<file path="config.mk">
export PLATFORM = asap7
export DESIGN_NAME = instr_fetch_unit
export DESIGN_NICKNAME = d
export VERILOG_FILES = /design/src/rtl/instr_fetch_unit.sv
export SDC_FILE = /design/constraint.sdc
export NUM_CORES = 1
export LEC_CHECK = 0
export ABC_AREA = 1
export BUFFER_PORTS_ARGS = -buffer_cell BUFx2_ASAP7_75t_R
export CORE_ASPECT_RATIO = 1.5
export CORE_MARGIN = 1.5
export CORE_UTILIZATION = 45
export CORNER = TC
export CTS_BUF_LIST = BUFx4_ASAP7_75t_R
export CTS_CLUSTER_SIZE = 25
export DETAILED_ROUTE_END_ITERATION = 16
export SETUP_SLACK_MARGIN = 2.0
export SLEW_MARGIN = 20
export SYNTH_ARGS = -nofsm -noshare
export SYNTH_HDL_FRONTEND = slang
export SYNTH_SLANG_ARGS = --single-unit
</file>
<file path="constraint.sdc">
# times in ps, capacitances in fF
create_clock -name CLK -period 526 [get_ports CLK]
set_clock_uncertainty 20 [all_clocks]
set_input_delay 52.6 -clock CLK [delete_from_list [all_inputs] [get_ports CLK]]
set_output_delay 52.6 -clock CLK [all_outputs]
set_load 10 [all_outputs]
</file>
<file path="src/rtl/instr_fetch_unit.sv">
// instr_fetch_unit: PC owner, single-outstanding fetch, FETCH_DEPTH queue.
// Define IFU_STATS_EN to add the fetch_cnt / flush_cnt counter ports.
module instr_fetch_unit #(
    parameter int            AW          = 32,
    parameter int            IM_AW       = 12,
    parameter int            FETCH_DEPTH = 4,
    parameter logic [AW-1:0] RESET_PC    = '0
) (
    input  logic             CLK,
    input  logic             RESET,
    output logic             im_req,
    output logic [IM_AW-1:0] im_addr,
    input  logic             im_rvalid,
    input  logic [31:0]      im_rdata,
    output logic             ir_valid,
    input  logic             ir_ready,
    output logic [31:0]      IR_out,
    output logic [AW-1:0]    PC_out,
    output logic [31:0]      SE_16,
    input  logic             pc_ld,
    input  logic [1:0]       pc_sel,
`ifdef IFU_STATS_EN
    input  logic [AW-1:0]    PC_in,
    output logic [31:0]      fetch_cnt,
    output logic [31:0]      flush_cnt
`else
    input  logic [AW-1:0]    PC_in
`endif
);

    localparam int PW = $clog2(FETCH_DEPTH);
    localparam int CW = PW + 1;
    localparam logic [CW-1:0] DEPTH = CW'(FETCH_DEPTH);

    typedef enum logic [1:0] { IDLE, WAIT, DROP } state_t;

    state_t        state;
    logic          run_en;
    logic [AW-1:0] pc;
    logic [AW-1:0] req_pc;
    logic [PW-1:0] wptr;
    logic [PW-1:0] rptr;
    logic [PW-1:0] rptr_nxt;
    logic [CW-1:0] count;
    logic [CW-1:0] count_nxt;
    logic [31:0]   ir_mem [FETCH_DEPTH];
    logic [AW-1:0] pc_mem [FETCH_DEPTH];

    logic          push;
    logic          pop;
    logic          flush;
    logic          space;
    logic [AW-1:0] pc4;
    logic [AW-1:0] se_aw;
    logic [AW-1:0] target;
    logic          unused_pc_in;

    assign im_addr      = pc[IM_AW-1:0];
    assign SE_16        = {{16{IR_out[15]}}, IR_out[15:0]};
    assign unused_pc_in = ^PC_in[1:0];

    // Redirect targets, queue strobes and request issue
    always_comb begin
        pc4    = PC_out + AW'(4);
        se_aw  = {{(AW-16){IR_out[15]}}, IR_out[15:0]};
        target = '0;
        unique case (1'b1)
            pc_sel == 2'h2: target = {PC_in[AW-1:2], 2'b00};
            pc_sel == 2'h1: target = ((pc4 >> 28) << 28)
                                   | AW'({IR_out[25:0], 2'b00});
            default:        target = pc4 + (se_aw << 2);
        endcase
        flush = pc_ld && (pc_sel == 2'h2 || ir_valid);
        push  = (state == WAIT) && im_rvalid && !flush;
        pop   = ir_valid && ir_ready && !flush;
        space = 1'b0;
        if (state == IDLE)
            space = count < DEPTH;
        else if (state == WAIT)
            space = im_rvalid && (count + CW'(1) < DEPTH);
        im_req    = run_en && !flush && space;
        rptr_nxt  = pop ? rptr + PW'(1) : rptr;
        count_nxt = count;
        unique case ({push, pop})
            2'b10:   count_nxt = count + CW'(1);
            2'b01:   count_nxt = count - CW'(1);
            default: count_nxt = count;
        endcase
    end

    // Fetch FSM and program counter
    always_ff @(posedge CLK or posedge RESET) begin
        if (RESET) begin
            state  <= IDLE;
            pc     <= RESET_PC;
            req_pc <= RESET_PC;
            run_en <= 1'b0;
        end else begin
            run_en <= 1'b1;
            if (im_req) begin
                pc     <= pc + AW'(4);
                req_pc <= pc;
            end
            if (flush) begin
                pc    <= target;
                state <= (state != IDLE && !im_rvalid) ? DROP : IDLE;
            end else begin
                unique case (state)
                    IDLE:    if (im_req) state <= WAIT;
                    WAIT:    if (im_rvalid) state <= im_req ? WAIT : IDLE;
                    DROP:    if (im_rvalid) state <= IDLE;
                    default: state <= IDLE;
                endcase
            end
        end
    end

    // Queue pointers and registered head (holds its value while empty)
    always_ff @(posedge CLK or posedge RESET) begin
        if (RESET) begin
            wptr     <= '0;
            rptr     <= '0;
            count    <= '0;
            ir_valid <= 1'b0;
            IR_out   <= '0;
            PC_out   <= '0;
        end else if (flush) begin
            wptr     <= '0;
            rptr     <= '0;
            count    <= '0;
            ir_valid <= 1'b0;
        end else begin
            if (push)
                wptr <= wptr + PW'(1);
            rptr     <= rptr_nxt;
            count    <= count_nxt;
            ir_valid <= count_nxt != '0;
            if (push && count == CW'(pop)) begin
                IR_out <= im_rdata;
                PC_out <= req_pc;
            end else if (count_nxt != '0) begin
                IR_out <= ir_mem[rptr_nxt];
                PC_out <= pc_mem[rptr_nxt];
            end
        end
    end

    // Queue storage, written on push
    always_ff @(posedge CLK) begin
        if (push) begin
            ir_mem[wptr] <= im_rdata;
            pc_mem[wptr] <= req_pc;
        end
    end

`ifdef IFU_STATS_EN
    // Pushed-word and accepted-redirect counters
    always_ff @(posedge CLK or posedge RESET) begin
        if (RESET) begin
            fetch_cnt <= '0;
            flush_cnt <= '0;
        end else begin
            if (push)
                fetch_cnt <= fetch_cnt + 32'd1;
            if (flush)
                flush_cnt <= flush_cnt + 32'd1;
        end
    end
`endif

endmodule
</file>
==> results of run 1 <==
-- timing repair --
item / CTS / global route
hold buffers: 239 / 4
endpoints found under the hold margin: 241 / 4
setup buffers: 0 / 17
endpoints found under the setup margin: 0 / 7
resized for setup: 0 / 9
-- placed cells by master (no fill, tap or decap), types with 7 or more instances in the layout --
cell type,count
AO21x1,592
NOR2x1,446
BUFx2,419
DFFHQNx1,256
INVx1,212
NAND2x1,171
OA21x2,154
TIEHIx1,140
DFFASRHQNx1,139
BUFx4,105
AND2x2,102
BUFx3,74
AOI21x1,63
OAI21x1,54
XOR2x2,43
AND3x1,32
NAND2x2,20
BUFx6f,17
INVx2,16
NAND3x1,14
NOR2x2,13
AO22x1,12
AOI221x1,11
AO221x1,10
OR3x1,9
AND4x1,7
NOR3x1,7
OA211x2,7
-- stage by stage --
step	hold WS [ps]	utilization, %
after floorplan	34.7	-
after global placement	37.0	48.0
after detailed placement	37.0	48.0
after CTS	0.150	52.0
after global routing	0.439	52.3
final	9.02	52.3
-- worst max-delay path, stage by stage (launching register included) --
cell and delay (ps):
DFFASRHQNx1 79, NOR2x1 23, NAND2x1 30, NOR2x1 38
NAND2x2 23, NOR2x1 17, XOR2x2 42, XOR2x2 33
NOR2x1 27, NAND2x2 19, OAI21x1 23, NAND2x1 17
NAND2x1 21, OA21x2 27, OAI21x1 11, AOI21x1 15
BUFx2 19
-- routing by layer --
metal	up-vias	routed length, µm	GRT usage (%)
M4	175	675	2.11
M6	0	0	0
M7	-	0	0
M3	1237	4230	23.2
M5	0	286	2.98
M1	9542	-	-
M2	13500	3120	24.0
-- layout make-up --
type	count	area, µm²
Sequential cell	395	127
Tie cell	140	6.12
Clock buffer	105	10.7
Multi-Input combinational cell	1819	177
Clock inverter	14	0.816
Inverter	221	9.93
Tap cell	244	7.12
Fill cell	3972	347
Timing Repair Buffer	517	40.8
-- registers in the layout, indices dropped and copies added, names as in the netlist --
name	count
IR_out	32
PC_out	32
count	3
ir_mem	128
ir_valid	1
pc	32
pc_mem	128
req_pc	32
rptr	2
run_en	1
state	2
wptr	2
-- cell families (layout without fill, tap and decap cells) --
| logic type | count (synthesis) | after routing | share of synthesized area, % |
|---|---|---|---|
| AO/OA/AOI/OAI | 926 | 926 | 27.4 |
| XOR/XNOR | 51 | 51 | 2.49 |
| other | 1 | 140 | 0.0133 |
| flip-flops | 395 | 395 | 38.6 |
| AND/OR/NAND/NOR | 839 | 839 | 23.6 |
| buffers and inverters | 428 | 857 | 7.63 |
| adder cells (fa/ha/maj) | 3 | 3 | 0.164 |
-- worst min-delay path by stage --
stage	start	endpoint	slack (ps)	depth (start not counted)
after floorplan	PC_out[0]	PC_out[0]	35	1
after global placement	pc[20]	pc[20]	37	1
after detailed placement	PC_out[0]	PC_out[0]	37	1
after CTS	im_rdata[11]	ir_mem[1][11]	0.2	5
after global routing	im_rdata[2]	ir_mem[3][2]	0.4	5
final	PC_in[7]	pc[7]	9	6
-- power by group --
group / internal, mW / total [mW] / leakage [nW] / switching (mW)
combinational: 1.94 / 4.39 / 196 / 2.45
sequential: 1.60 / 1.93 / 80.9 / 0.323
clock: 0.359 / 0.685 / 13.3 / 0.326
total: 3.91 / 7.01 / 291 / 3.10
==> results.cfg, run 1 <==
[detailed_routing]
drc_errors = 0
ant_nets = 0
via_per_inst = 7.09
wl_per_cell_um = 2.40
firstDrtPassIters = 4
vias = 24500
drt_iter0_drc = 501
routed_wl_um = 8310

[worst_setup_path]
crit_path_end = pc[29]
reg2reg_from = PC_out[9]
r2r-end = pc[29]
path_class = register to register
crit_fanout = 4
r2r_setup_slack_ps = 19
critPathLaunchType = register
reg2reg_depth = 16
crit_path_start = PC_out[9]
arrival_ps = 573
crit_required_ps = 592
cp-end-kind = register

[die]
dieArea_um2 = 908
core_um2 = 728
dieHeight_um = 36.2
io_pins = 181
start_util_pct = 45.3
die-width_um = 25.1
num_rows = 122

[logic_synthesis]
yosys_warnings = 1
avgSynthCellArea_um2 = 0.125
synth_most_common_cell = AO21x1
syn_area_um2 = 330
synthArstFlopShare_pct = 35.2
synthDominantCellAreaShare_pct = 22.6
ys.flop_type = DFFHQNx1
synth_cells = 2643
post_synth_num_cell_types = 46
ys_ff_latch = 395
yosys-top-cells-area = DFFHQNx1 23%, DFFASRHQNx1 16%, AO21x1 16%
yosysSeqAreaShare_pct = 38.6
synth_top_area_cell = DFFHQNx1
synth_common_cells = 593 x AO21x1, 447 x NOR2x1, 256 x DFFHQNx1

[power]
ir_worst_vdd_mv = 9.73
p_leak_nw = 291
fin_total_pwr_mw = 7.01
pwr_density_cell_nw_per_um2 = 18400

[finish]
fin_cells = 3455
drive_gt1_share_pct = 31.4
antenna_cells = 0
area_growth_pct = 15.3
layout.nets = 3236
fin_area_um2 = 380

[place]
gp_congestion = 0.606
place_hpwl_um = 6020
dpl_cell_area_um2 = 349
placed_cells = 3077
io_buffers = 178
dp_slack_ps = 13.2

[clock_network]
cts_buffers = 69
cts_tree = built
h-tree-depth = 3
cts_buffer_depth = 3
clock-sinks = 395
cts-root-buf = BUFx4
clk_pin_slew_ps = 17
clock_latency_ps = 107

[grt]
grtUsageTotal_pct = 10.8
grt_pass1_vias = 22500
grt_pass1_wl_um = 12600
grt_overflow = 0
grt_start_max_net_pins = 129

[sta]
fin_setup_tns_ps = 0
slew_viol_final = 0
clock.fmax_mhz = 1970
fin_ws_ps = 18.7
grt_setup_unrepaired = no
finalHoldViolations = 0
setup_viol = 0
worstMarginPinSlew_ps = 278
slew_headroom_pct = 13.2
fin_crit_ps = 507
min_period_over_period_pct = 96.4

[min_path]
hold_path.class = input pin to register

[run_status]
status = finished clean

[flow_run]
maxCapViolations = 0
Power figures use the tool's default switching activity.
==> run 2: changes to the inputs <==
==> constraint.sdc (replaced) <==
# times in ps, capacitances in fF
create_clock -name CLK -period 526 [get_ports CLK]
set_clock_uncertainty 20 [all_clocks]
set_input_delay 78.9 -clock CLK [delete_from_list [all_inputs] [get_ports CLK]]
set_output_delay 78.9 -clock CLK [all_outputs]
set_load 10 [all_outputs]
==> run 2 against run 1 <==
  * Power down 1.7%
  * Combinational power decreased by 3%
  * Core utilization shrank 1.5 points
  * Count of clock-buffer cells in the layout decreased by 6
  * Fmax down 0.19%
  * Final cell count shrank 4.3%
  * Critical path depth is the same
  * Final area down 2.9%
  * First-iteration DRC count fell by 24%
  * Largest power group unchanged
  * Highest routed layer unchanged
==> results.cfg, run 2 (same netlist as run 1, synthesis figures left out) <==
[run_status]
status = finished clean

[die]
num_rows = 122
dieHeight_um = 36.2
dieArea_um2 = 908
io_pins = 181
die-width_um = 25.1
core_um2 = 728
start_util_pct = 45.3

[detailed_routing]
drt_iter0_drc = 383
drc_errors = 0
ant_nets = 0
firstDrtPassIters = 4
vias = 23900
wl_per_cell_um = 2.50
via_per_inst = 7.24
routed_wl_um = 8250

[finish]
layout_common_cells = 592 x AO21x1, 446 x NOR2x1, 279 x BUFx2, 256 x DFFHQNx1, 210 x INVx1
antenna_cells = 0
area_growth_pct = 12.0
layout.nets = 3089
fin_cells = 3307
drive_gt1_share_pct = 28.0
top_regs = ir_mem x128, pc_mem x128
final_common_cell = AO21x1

[clock_network]
h-tree-depth = 3
cts_buffers = 68
clock-sinks = 395
cts_buffer_depth = 3
clk_pin_slew_ps = 19
cts_tree = built
cts-root-buf = BUFx4
clock_latency_ps = 106

[worst_setup_path]
crit_fanout = 5
worstPathCellList = NOR2x2 > NAND2x2 > NOR2x2 > NAND2x2 > NOR2x2 > AOI21x1 > NOR2x2 > XOR2x2 > NOR2x1 > NAND2x1 > NOR2x1 > NAND3x1 > NAND3x1 > AOI21x1 > OAI21x1 > OAI21x1
arrival_ps = 574
cpMostUsedCell = NOR2x2
path_class = register to register
cp-end-kind = register
critPathLaunchType = register
crit_required_ps = 592
cp_slowest_cell = DFFASRHQNx1
max_stage_delay_ps = 72

[sta]
slew_viol_final = 0
slew_headroom_pct = 17.6
fin_setup_tns_ps = 0
worstMarginPinSlew_ps = 264
hold_slack_ps = 0.775
clock.fmax_mhz = 1970
finalHoldViolations = 0
min_period_over_period_pct = 96.6
fin_crit_ps = 508
setup_viol = 0
grt_setup_unrepaired = yes

[power]
ir_worst_vdd_mv = 10.3
p_leak_nw = 279
pwr_density_cell_nw_per_um2 = 18600

[flow_run]
maxCapViolations = 0

[place]
io_buffers = 178
place_hpwl_um = 5990
placed_cells = 3085
gp_congestion = 0.578

[grt]
grtUsageTotal_pct = 10.7
grt_pass1_vias = 21700
grt_pass1_wl_um = 12400
grt_start_max_net_pins = 129
grt_overflow = 0

[min_path]
hold_path.class = input pin to async pin
-- run 2: changes by cell type in the layout (fill, tap and decap cells not counted), moves of 2 or more --
cell,previous run,this run
INVx2,16,20
BUFx4,105,99
INVx1,212,210
BUFx3,74,69
BUFx2,419,279
BUFx10,6,4
NAND2x1,171,174
NAND2x2,20,17
-- run 2: routing by layer --
layer / vias to the layer above / routed length (µm) / track usage, %
M3: 1235 / 4270 / 23.5
M2: 13300 / 3090 / 24.0
M4: 153 / 725 / 2.25
M7: - / 0 / 0
M5: 0 / 171 / 2.06
M6: 0 / 0 / 0
M1: 9245 / - / -
-- run 2: worst max-delay path, delay by kind of cell (launching register included) --
family           cells  cell delay (ps)
AO/OA/AOI/OAI        4               82
XOR/XNOR             1               45
flip-flops           1               72
AND/OR/NAND/NOR     11              259
-- run 2: stage by stage --
stage                     power, mW  setup slack [ps]  area [µm²]  util [%]
after floorplan                5.64              8.59         336         -
after global placement         6.19              14.6         350      48.1
after detailed placement       6.21              7.10         350      48.1
after CTS                      6.90              8.15         369      50.7
after global routing           7.14             -3.89         369      50.8
final                          6.88              17.7         369      50.8
-- run 2: path summary, 6_finish.rpt --
| check | slack (ps) | start | depth (start not counted) | endpoint |
|---|---|---|---|---|
| worst max-delay path | 18 | PC_out[2] | 16 | pc[31] |
| min in group CLK | 12 | PC_in[24] | 4 | pc[24] |
| worst max register to register | 18 | PC_out[2] | 16 | pc[31] |
| max in group asynchronous | 311 | RESET | 5 | PC_out[30] |
| worst min register to register | 36 | PC_out[0] | 1 | PC_out[0] |
| worst min-delay path | 0.8 | RESET | 4 | req_pc[3] |
-- run 2: power breakdown --
part	switching, mW	leakage, nW	internal, mW
clock network	0.333	13.0	0.343
registers	0.323	80.9	1.60
logic	2.42	185	1.86
total	3.08	279	3.81
-- run 2: layout make-up --
class | instances | area, µm²
fill | 3911 | 358
multi-input combinational | 1819 | 177
sequential | 395 | 127
timing repair buffer | 371 | 30.3
clock buffer | 99 | 10.1
inverter | 221 | 9.90
tap | 244 | 7.12
tie | 140 | 6.12
clock inverter | 18 | 1.18
-- run 2: repair_timing --
action	CTS	global route
pin swaps	0	2
gates resized for setup	1	1
setup buffers	0	4
hold endpoints to repair	237	2
endpoints found under the setup margin	1	7
cloned	0	0
hold buffers	99	2
==> run 3: changes to the inputs <==
- PLACE_DENSITY: not set -> 0.76
==> run 3 against run 2 <==
  * Flip-flop and latch count did not move
  * Core utilization fell by 0.15 points
  * Global-route usage fell by 0.66 points
  * Power barely moved
  * Critical endpoint is now pc[23]
==> results.cfg, run 3 (same netlist as run 1, synthesis figures left out) <==
[worst_setup_path]
crit_required_ps = 585
max_stage_delay_ps = 81
worstPathCellList = NOR2x2 > NAND2x2 > NOR3x2 > NAND2x1 > NAND2x1 > AOI21x1 > NOR2x1 > NAND2x2 > INVx2 > NAND2x2 > NOR2x2 > NAND2x2 > NAND2x1 > AND2x2 > OR3x1 > AOI21x1
reg2reg_depth = 16
cpMostUsedCell = NAND2x2
path_class = register to register
cp_slowest_cell = DFFASRHQNx1
r2r-end = pc[23]
crit_fanout = 4
r2r_setup_slack_ps = 17
cpLargestDelayFamily = simple AND/OR/NAND/NOR gates
critPathLaunchType = register
reg2reg_from = PC_out[3]
crit_buf_inv = 1
arrival_ps = 568
cp-end-kind = register

[clock_network]
h-tree-depth = 3
cts-root-buf = BUFx4
clock_latency_ps = 103
cts_buffer_depth = 3
cts_buffers = 66
cts_tree = built
clk_pin_slew_ps = 19
clock-sinks = 395

[finish]
multi_input_area_um2 = 178
drive_gt1_share_pct = 27.9
final_common_cell = AO21x1
top_regs = ir_mem x128, pc_mem x128
final.fill_count = 3609
layout_common_cells = 592 x AO21x1, 444 x NOR2x1, 277 x BUFx2, 256 x DFFHQNx1, 206 x INVx1
fin_area_um2 = 368
layout.nets = 3067
area_growth_pct = 11.7
seqCellArea_um2 = 127
antenna_cells = 0

[grt]
grt_start_max_net_pins = 94
grt_overflow = 0
grt_pass1_vias = 22200
grt_pass1_wl_um = 11900
grtUsageTotal_pct = 10.1

[power]
clockPowerShare_pct = 10.0
pwr_density_cell_nw_per_um2 = 18700
pwr-share-seq_pct = 28.1
combPwrFrac_pct = 61.9
internal_power_mw = 3.82
power.switching_mw = 3.06
switching_share_pct = 44.5
p_leak_nw = 277
ir_worst_vdd_mv = 12.5

[sta]
hold_slack_ps = 6.38
fin_crit_ps = 509
min_period_over_period_pct = 96.7
worstMarginPinSlew_ps = 211
slew_viol_final = 0
setup_viol = 0
clock.fmax_mhz = 1970
fin_setup_tns_ps = 0
finalHoldViolations = 0
fin_ws_ps = 17.2
slew_headroom_pct = 34.1
grt_setup_unrepaired = yes

[min_path]
min-delay-start = PC_in[28]
hold_path.class = input pin to register
worstHoldPathCells = 4
holdPathEnd = pc[28]

[die]
die-width_um = 25.1
start_util_pct = 45.3
num_rows = 122
core_um2 = 728
dieArea_um2 = 908
dieHeight_um = 36.2
io_pins = 181

[place]
dp_slack_ps = 16.1
gp_congestion = 0.582
dpl_cell_area_um2 = 348
place_hpwl_um = 5710
io_buffers = 178

[detailed_routing]
ant_nets = 0
via_per_inst = 7.26
drt_iter0_drc = 427
firstDrtPassIters = 4
routed_wl_um = 7740
wl_per_cell_um = 2.35
vias = 23900
drc_errors = 0

[flow_run]
maxCapViolations = 0

[run_status]
status = finished clean
run 3: changes by cell type in the layout (fill, tap and decap cells not counted), sizes merged:
cell | previous run | this run
BUF | 470 | 457
INV | 239 | 235
run 3: how the worst max path moves through the flow:
stage               slack [ps]  cells after the start       from  endpoint
floorplan                    9                     14  PC_out[2]    pc[17]
global placement            19                     18  PC_out[2]    pc[26]
detailed placement          16                     18  PC_out[2]    pc[26]
CTS                         13                     18  PC_out[2]    pc[31]
global route              -0.5                     16  PC_out[2]    pc[23]
finish                      17                     16  PC_out[3]    pc[23]
run 3: worst register-to-register path, delay by kind of cell (launching register included):
family | cells | stage delay [ps]
AO/OA/AOI/OAI | 2 | 36
buffers and inverters | 1 | 17
flip-flops | 1 | 81
AND/OR/NAND/NOR | 13 | 332
run 3: area by class of cell:
class / instances / share of cell area [%]
clock inverters: 14 / 0.245
flip-flops and latches: 395 / 34.6
inverters: 221 / 2.70
multi-input cells: 1819 / 48.2
tie cells: 140 / 1.66
clock buffers: 106 / 2.94
repair buffers: 351 / 7.72
well taps: 244 / 1.93
run 3: power by group through the flow:
stage	combinational [mW]	clock (mW)	sequential (mW)
4_1_cts	4.23	0.696	1.93
5_1_grt	4.43	0.728	1.96
6_report	4.26	0.689	1.93
3_3_place_gp	4.16	0	1.95
2_1_floorplan	3.73	0	1.91
3_5_place_dp	4.20	0	1.96
run 3: repair_timing:
item,4_1_cts,5_1_grt
endpoints found under the hold margin,235,1
resized for setup,1,8
endpoints found under the setup margin,1,10
hold buffers,98,1
pin swaps,0,11
setup buffers,0,7
run 3: stage by stage:
stage,util [%],std cells,total power [mW]
finish,50.6,3290,6.88
global placement,47.9,3064,6.11
CTS,50.5,3282,6.86
floorplan,-,2782,5.64
global route,50.6,3290,7.11
detailed placement,47.9,3064,6.16
run 3: layer usage:
metal	share of wire, %	wire, µm	GRT usage [%]
M3	52	4000	22.1
M7	0	0	0
M2	34	2670	21.8
M5	3.1	236	2.56
M4	11	829	2.25
M6	0	0	0
